==> src/rtl/scie_fir_pkg.sv <==
// Shared constants and types for the SCIE five-tap FIR custom-instruction unit.
package scie_fir_pkg;

    localparam int XLEN   = 32;
    localparam int TAPS   = 5;
    localparam int DATA_W = 16;
    localparam int FRAC   = 16;
    localparam int PROD_W = 2 * DATA_W;
    localparam int ACC_W  = 35;
    localparam int IDX_W  = 3;

    localparam logic [6:0] OP_SETC = 7'h0B;
    localparam logic [6:0] OP_PUSH = 7'h2B;
    localparam logic [6:0] OP_READ = 7'h5B;

    typedef logic [DATA_W-1:0] sample_t;
    typedef logic [DATA_W-1:0] coef_t;
    typedef logic [PROD_W-1:0] prod_t;
    typedef logic [ACC_W-1:0]  acc_t;

endpackage

==> src/rtl/scie_fir_mac.sv <==
// Registered per-tap products followed by a combinational full-precision adder tree.
module scie_fir_mac
    import scie_fir_pkg::*;
(
    input  logic                          clock,
    input  logic                          reset,
    input  logic [TAPS-1:0][DATA_W-1:0]   coef_i,
    input  logic [TAPS-1:0][DATA_W-1:0]   x_i,
    output logic [ACC_W-1:0]              sum_o
);

    prod_t prod_q [TAPS];
    prod_t prod_d [TAPS];

    generate
        for (genvar gi = 0; gi < TAPS; gi++) begin : g_tap
            assign prod_d[gi] = PROD_W'(coef_i[gi]) * PROD_W'(x_i[gi]);

            always_ff @(posedge clock or negedge reset) begin
                if (!reset) begin
                    prod_q[gi] <= '0;
                end else begin
                    prod_q[gi] <= prod_d[gi];
                end
            end
        end
    endgenerate

    // 35 bits holds five full-scale 32-bit products without overflow.
    always_comb begin
        sum_o = '0;
        for (int k = 0; k < TAPS; k++) begin
            sum_o = sum_o + ACC_W'(prod_q[k]);
        end
    end

endmodule

==> src/rtl/scie_fir_pipelined.sv <==
// SCIE-style FIR unit: opcode decode, coefficient file, delay line and registered result.
module scie_fir_pipelined
    import scie_fir_pkg::*;
(
    input  logic            clock,
    input  logic            reset,
    input  logic [XLEN-1:0] io_insn,
    input  logic [XLEN-1:0] io_rs1,
    input  logic [XLEN-1:0] io_rs2,
    input  logic            io_valid,
    output logic [XLEN-1:0] io_rd
);

    logic [TAPS-1:0][DATA_W-1:0] coef_q, coef_d;
    logic [TAPS-1:0][DATA_W-1:0] x_q, x_d;
    logic [XLEN-1:0]             rd_q, rd_d;
    acc_t                        sum;

    logic [6:0]       opcode;
    logic [IDX_W-1:0] idx;
    sample_t          operand;
    logic             unused_bits;

    assign opcode      = io_insn[6:0];
    assign idx         = io_rs2[IDX_W-1:0];
    assign operand     = io_rs1[DATA_W-1:0];
    assign unused_bits = ^{io_insn[XLEN-1:7], io_rs1[XLEN-1:DATA_W], io_rs2[XLEN-1:IDX_W]};

    always_comb begin
        coef_d = coef_q;
        x_d    = x_q;
        rd_d   = rd_q;
        if (io_valid) begin
            case (opcode)
                OP_SETC: begin
                    if (idx < IDX_W'(TAPS)) begin
                        coef_d[idx] = operand;
                    end
                end
                OP_PUSH: x_d  = {x_q[TAPS-2:0], operand};
                // The sum reflects state committed two edges ago; READ right after an update sees old data.
                OP_READ: rd_d = XLEN'(sum >> FRAC);
                default: ;
            endcase
        end
    end

    always_ff @(posedge clock or negedge reset) begin
        if (!reset) begin
            coef_q <= '0;
            x_q    <= '0;
            rd_q   <= '0;
        end else begin
            coef_q <= coef_d;
            x_q    <= x_d;
            rd_q   <= rd_d;
        end
    end

    scie_fir_mac u_mac (
        .clock  (clock),
        .reset  (reset),
        .coef_i (coef_q),
        .x_i    (x_q),
        .sum_o  (sum)
    );

    assign io_rd = rd_q;

endmodule

==> config.mk <==
export PLATFORM = ihp-sg13g2
export DESIGN_NAME = scie_fir_pipelined
export DESIGN_NICKNAME = d
export VERILOG_FILES = /design/src/rtl/scie_fir_pkg.sv /design/src/rtl/scie_fir_mac.sv /design/src/rtl/scie_fir_pipelined.sv
export SDC_FILE = /design/constraint.sdc
export NUM_CORES = 2
export LEC_CHECK = 0
export BUFFER_PORTS_ARGS = -buffer_cell sg13g2_buf_1
export CAP_MARGIN = 20
export CELL_PAD_IN_SITES_DETAIL_PLACEMENT = 1
export CELL_PAD_IN_SITES_GLOBAL_PLACEMENT = 2
export CORE_AREA = 20 20 569 572
export DETAILED_ROUTE_END_ITERATION = 10
export DIE_AREA = 0 0 589 592
export GPL_TIMING_DRIVEN = 0
export PLACE_DENSITY = 0.95
export RECOVER_POWER = 25
export SLEW_MARGIN = 0
export SYNTH_ARGS = -nofsm -noshare
export SYNTH_HDL_FRONTEND = slang
export SYNTH_SLANG_ARGS = --single-unit
==> constraint.sdc <==
create_clock -name clock -period 14.4 [get_ports clock]
set_input_delay 0.72 -clock clock [delete_from_list [all_inputs] [get_ports clock]]
set_output_delay 0.72 -clock clock [all_outputs]
set_load 0.01 [all_outputs]
==> results.rst <==
.. list-table::
   :header-rows: 1

   * - Metric
     - Value
   * - Highest cell delay on the worst timing path
     - approximately 570 ps
   * - Maximum count of clock buffers along a single path
     - 3
   * - Routability Congestion
     - 0.4776
   * - Via count of the first global-routing pass
     - between 70000 and 80000
   * - Signal arrival time at the worst endpoint
     - between 7000 and 8000 ps
   * - Detail-routed via count per cell
     - about 6.4
   * - Category of the worst setup path launch point
     - flop
   * - Count of fill cells added during filler insertion
     - between 20000 and 25000
   * - Starting density of the core
     - 43.79%
   * - Vias
     - 78340
   * - Tapcell Cnt
     - 0
   * - Amount of wire on Metal3 after detailed routing
     - 155600 um
   * - DRC marker count from the first detailed-route iteration
     - around 4700
   * - Post-CTS setup repair buffer count
     - 0
   * - Fin. max-slew vios
     - 0
   * - Total CTS buffers
     - 52
   * - Full die area
     - 348700 um^2
   * - Slew at the pin closest to its max-slew limit
     - around 730 ps
   * - Library cell used as clock root buffer
     - sg13g2_buf_16
   * - Max-cap violation count
     - 0
   * - Critical path class
     - reg2reg
   * - Skew final
     - 19.09 ps
   * - Post-synthesis area per instance
     - ~11 um^2
   * - Sum of routed wire length over all layers
     - around 380000 um
   * - Reported leakage power
     - between 9000 and 10000 nW
   * - Largest net degree at the start of global routing
     - 9
   * - Clock Sinks
     - 339
   * - CTS-repair resized insts
     - 0
   * - Final Hold Vio Count
     - 0
   * - Synthesis-stage register bit count
     - 339
   * - Seq/Total Area, Yosys
     - about an eighth
   * - Detailed-route wire length per cell
     - a little over 30 um
   * - Post-layout minimum cycle time
     - 7061 ps
   * - Clock network latency to the later pin of the worst-skew pair
     - 330 ps
   * - I/O pin count
     - about 130
   * - Antenna violations before repair
     - 9
   * - Share of final-layout standard cells stronger than drive strength 1
     - around 3.8%
   * - Largest vdd supply drop
     - between 0.002 and 0.0025 V
   * - Sequential group share of total power
     - 50.1%
   * - Wire length of the first global-routing pass
     - between 500000 and 600000 um
   * - RSZ-0062 raised after global routing
     - no
   * - Layout overhead on the synthesized area
     - 4.704%
   * - Logic pwr share
     - a little over an eighth
   * - Post-layout power
     - 2.615 mW
   * - Post-synthesis cell count
     - approximately 12000
   * - Area share of the leading cell type in the synthesized netlist
     - between 20% and 30%
   * - Maximum clock frequency
     - 0.1416 GHz
   * - TritonCTS clock tree
     - done
   * - Synth Cell Area
     - about 130000 um^2
   * - Biggest area consumer among synthesized cells
     - sg13g2_xnor2_1
   * - Cell repeated most along the worst path
     - sg13g2_a221oi_1
   * - Total net switching power
     - 602.0 uW
   * - Row cnt
     - 145
   * - Data required time at the worst endpoint
     - between 10000 and 15000 ps
   * - Worst Path Max Fanout
     - 8
   * - Half-perimeter wire length after placement
     - 321000 um
   * - Synth top area cells
     - sg13g2_xnor2_1 (20%), sg13g2_dfrbpq_1 (13%), sg13g2_nand2_1 (11%)
   * - Layout Nets
     - 12350
   * - Routed Metal4 length
     - approximately 24000 um
   * - Hold bufs inserted after CTS
     - 0
   * - Failing checks
     - fanout limit
   * - Drt first pass iters
     - 5
   * - Crit path max-delay cell type
     - sg13g2_nor3_1
   * - YS warnings
     - 1
   * - Setup-failing EPs final
     - 0
   * - Net Sw Frac
     - roughly 23%
   * - Total internal power
     - around 2.0 mW
   * - Count of unique library cells instantiated by Yosys
     - between 40 and 50
   * - Clock transition at the register clock pins on the worst setup and hold paths after CTS
     - ~30 ps
   * - Final period utilization
     - 49.04%
   * - Remaining Overflow, GRT
     - 0
   * - # DRC
     - 0
   * - Antenna Nets Post-Route
     - 0
   * - Number of max-fanout violations in the final report
     - 1
   * - Outcome
     - complete, but fails checks
   * - H-tree lvl count
     - 3
   * - Setup Total Neg Slack
     - 0 ps
   * - Slew margin rel.
     - 70.71%
   * - Die H
     - slightly below 600 um
   * - Path category of the worst min-delay check
     - reg2reg
   * - # port buffers
     - 30
   * - Clock network fraction of total power
     - a little over a third
   * - Die width
     - 589 um
   * - Overall track demand over capacity in global routing
     - between 10% and 20%
   * - Wire length on Metal2
     - approximately 200000 um
   * - Total core area
     - 300700 um^2
   * - Kind of capture point of the worst setup path
     - flop
   * - Power Dens Cells
     - ~19 nW/um^2
[cell usage in the layout, fill, tap and decap left out, types with 9 or more instances in the layout]
cell type / n
sg13g2_a21o_1: 204
sg13g2_a21oi_1: 652
sg13g2_a21oi_2: 18
sg13g2_a221oi_1: 116
sg13g2_a22oi_1: 147
sg13g2_and2_1: 465
sg13g2_and3_1: 46
sg13g2_and4_1: 24
sg13g2_buf_1: 1450
sg13g2_buf_16: 63
sg13g2_buf_2: 164
sg13g2_buf_4: 96
sg13g2_buf_8: 77
sg13g2_dfrbpq_1: 339
sg13g2_inv_1: 294
sg13g2_mux2_1: 210
sg13g2_nand2_1: 2025
sg13g2_nand2_2: 17
sg13g2_nand2b_1: 211
sg13g2_nand3_1: 198
sg13g2_nand3b_1: 43
sg13g2_nand4_1: 123
sg13g2_nor2_1: 868
sg13g2_nor2b_1: 163
sg13g2_nor3_1: 137
sg13g2_nor4_1: 38
sg13g2_nor4_2: 9
sg13g2_o21ai_1: 1088
sg13g2_or2_1: 443
sg13g2_or3_1: 36
sg13g2_or4_1: 24
sg13g2_tielo: 13
sg13g2_xnor2_1: 1842
sg13g2_xor2_1: 588
[worst max-delay path, delay by kind of cell, from the launching register on]
| family | cells | cell delay [ps] |
|---|---|---|
| AOI/OAI and AO/OA | 13 | 1820 |
| and+or+nand+nor | 16 | 2830 |
| xor gates and xnor gates | 2 | 360 |
| buffers and inverters | 10 | 1310 |
| DFF | 1 | 290 |
| muxes | 2 | 290 |
[area by class of cell]
class / instances / area [um^2] / share of cell area (%)
antenna: 8 / 43.55 / 0.03158
buffer: 1315 / 11990 / 8.698
clock buffer: 58 / 2631 / 1.908
inverter: 295 / 1608 / 1.166
multi-input combinational: 9760 / 101400 / 73.57
sequential: 339 / 16610 / 12.04
tie: 13 / 94.35 / 0.06843
timing repair buffer: 478 / 3469 / 2.516
[final timing paths]
kind / depth (start not counted) / startpoint / to / slack, ps
worst min-delay path: 2 / io_rd[5] / io_rd[5] / 280
worst min register to register: 2 / io_rd[5] / io_rd[5] / 280
min in group asynchronous: 3 / reset / x_q[72] / 1280
worst max-delay path: 43 / u_mac.prod_q[101] / io_rd[18] / 7340
worst max register to register: 43 / u_mac.prod_q[101] / io_rd[18] / 7340
max in group asynchronous: 7 / reset / coef_q[19] / 11950
[cells by family (layout without fill, tap and decap cells)]
group | after synthesis | after routing | share of synthesized area [%]
AND/OR/NAND/NOR | 4893 | 4893 | 30.68
XOR/XNOR | 2430 | 2430 | 26.79
AO/OA/AOI/OAI | 2225 | 2225 | 16.64
buffers and inverters | 1610 | 2146 | 10.36
flip-flops | 339 | 339 | 12.61
multiplexers | 212 | 212 | 2.924
other | 1 | 21 | 0.005511
[synthesized netlist by cell type]
cell	instances
sg13g2_nand2_1	2025
sg13g2_xnor2_1	1842
sg13g2_o21ai_1	1088
sg13g2_buf_1	963
sg13g2_nor2_1	868
sg13g2_a21oi_1	652
sg13g2_xor2_1	588
sg13g2_and2_1	465
sg13g2_or2_1	443
sg13g2_dfrbpq_1	339
sg13g2_inv_1	294
sg13g2_nand2b_1	211
sg13g2_mux2_1	210
sg13g2_a21o_1	204
sg13g2_nand3_1	198
sg13g2_buf_2	171
sg13g2_nor2b_1	163
sg13g2_a22oi_1	147
sg13g2_nor3_1	137
sg13g2_nand4_1	123
sg13g2_a221oi_1	116
sg13g2_buf_4	98
sg13g2_buf_8	78
sg13g2_and3_1	46
sg13g2_nand3b_1	43
sg13g2_nor4_1	38
sg13g2_or3_1	36
sg13g2_and4_1	24
sg13g2_or4_1	24
sg13g2_a21oi_2	18
sg13g2_nand2_2	17
sg13g2_nor4_2	9
sg13g2_nor2_2	7
sg13g2_nor3_2	7
sg13g2_buf_16	5
sg13g2_nand2b_2	5
sg13g2_mux2_2	2
sg13g2_nor2b_2	2
sg13g2_and2_2	1
sg13g2_inv_2	1
sg13g2_or2_2	1
sg13g2_tielo	1
[state kept, by name, summed over array words and instances (netlist names)]
signal / cells
u_mac.prod_q: 160
coef_q: 80
x_q: 80
io_rd: 19
[power by group through the flow]
stage | Sequential (mW) | Clock (mW) | Combinational, mW
after floorplan | 1.31 | 0 | 0.223
after global placement | 1.36 | 0 | 0.314
after detailed placement | 1.32 | 0 | 0.348
after CTS | 1.31 | 0.947 | 0.350
after global routing | 1.31 | 0.988 | 0.383
final | 1.31 | 0.955 | 0.350
[metrics by stage]
step	area (um^2)	cells	hold WS, ps	setup slack (ps)	util (%)
2_1_floorplan	131800	11720	287.2	9634	-
4_1_cts	137900	12260	282.2	7300	45.85
5_1_grt	137800	12260	295.6	6727	45.84
3_5_place_dp	135200	12200	274.5	7336	44.98
3_3_place_gp	132000	11750	271.2	3889	43.89
6_report	137900	12270	278.4	7339	45.85
[metal layers]
| metal | share of wire, % | global-route usage [%] |
|---|---|---|
| Metal2 | 52 | 33.87 |
| Metal3 | 41 | 20.38 |
| Metal4 | 6.5 | 0.9882 |
| Metal5 | 0.11 | 0 |
Power figures use the tool's default switching activity.
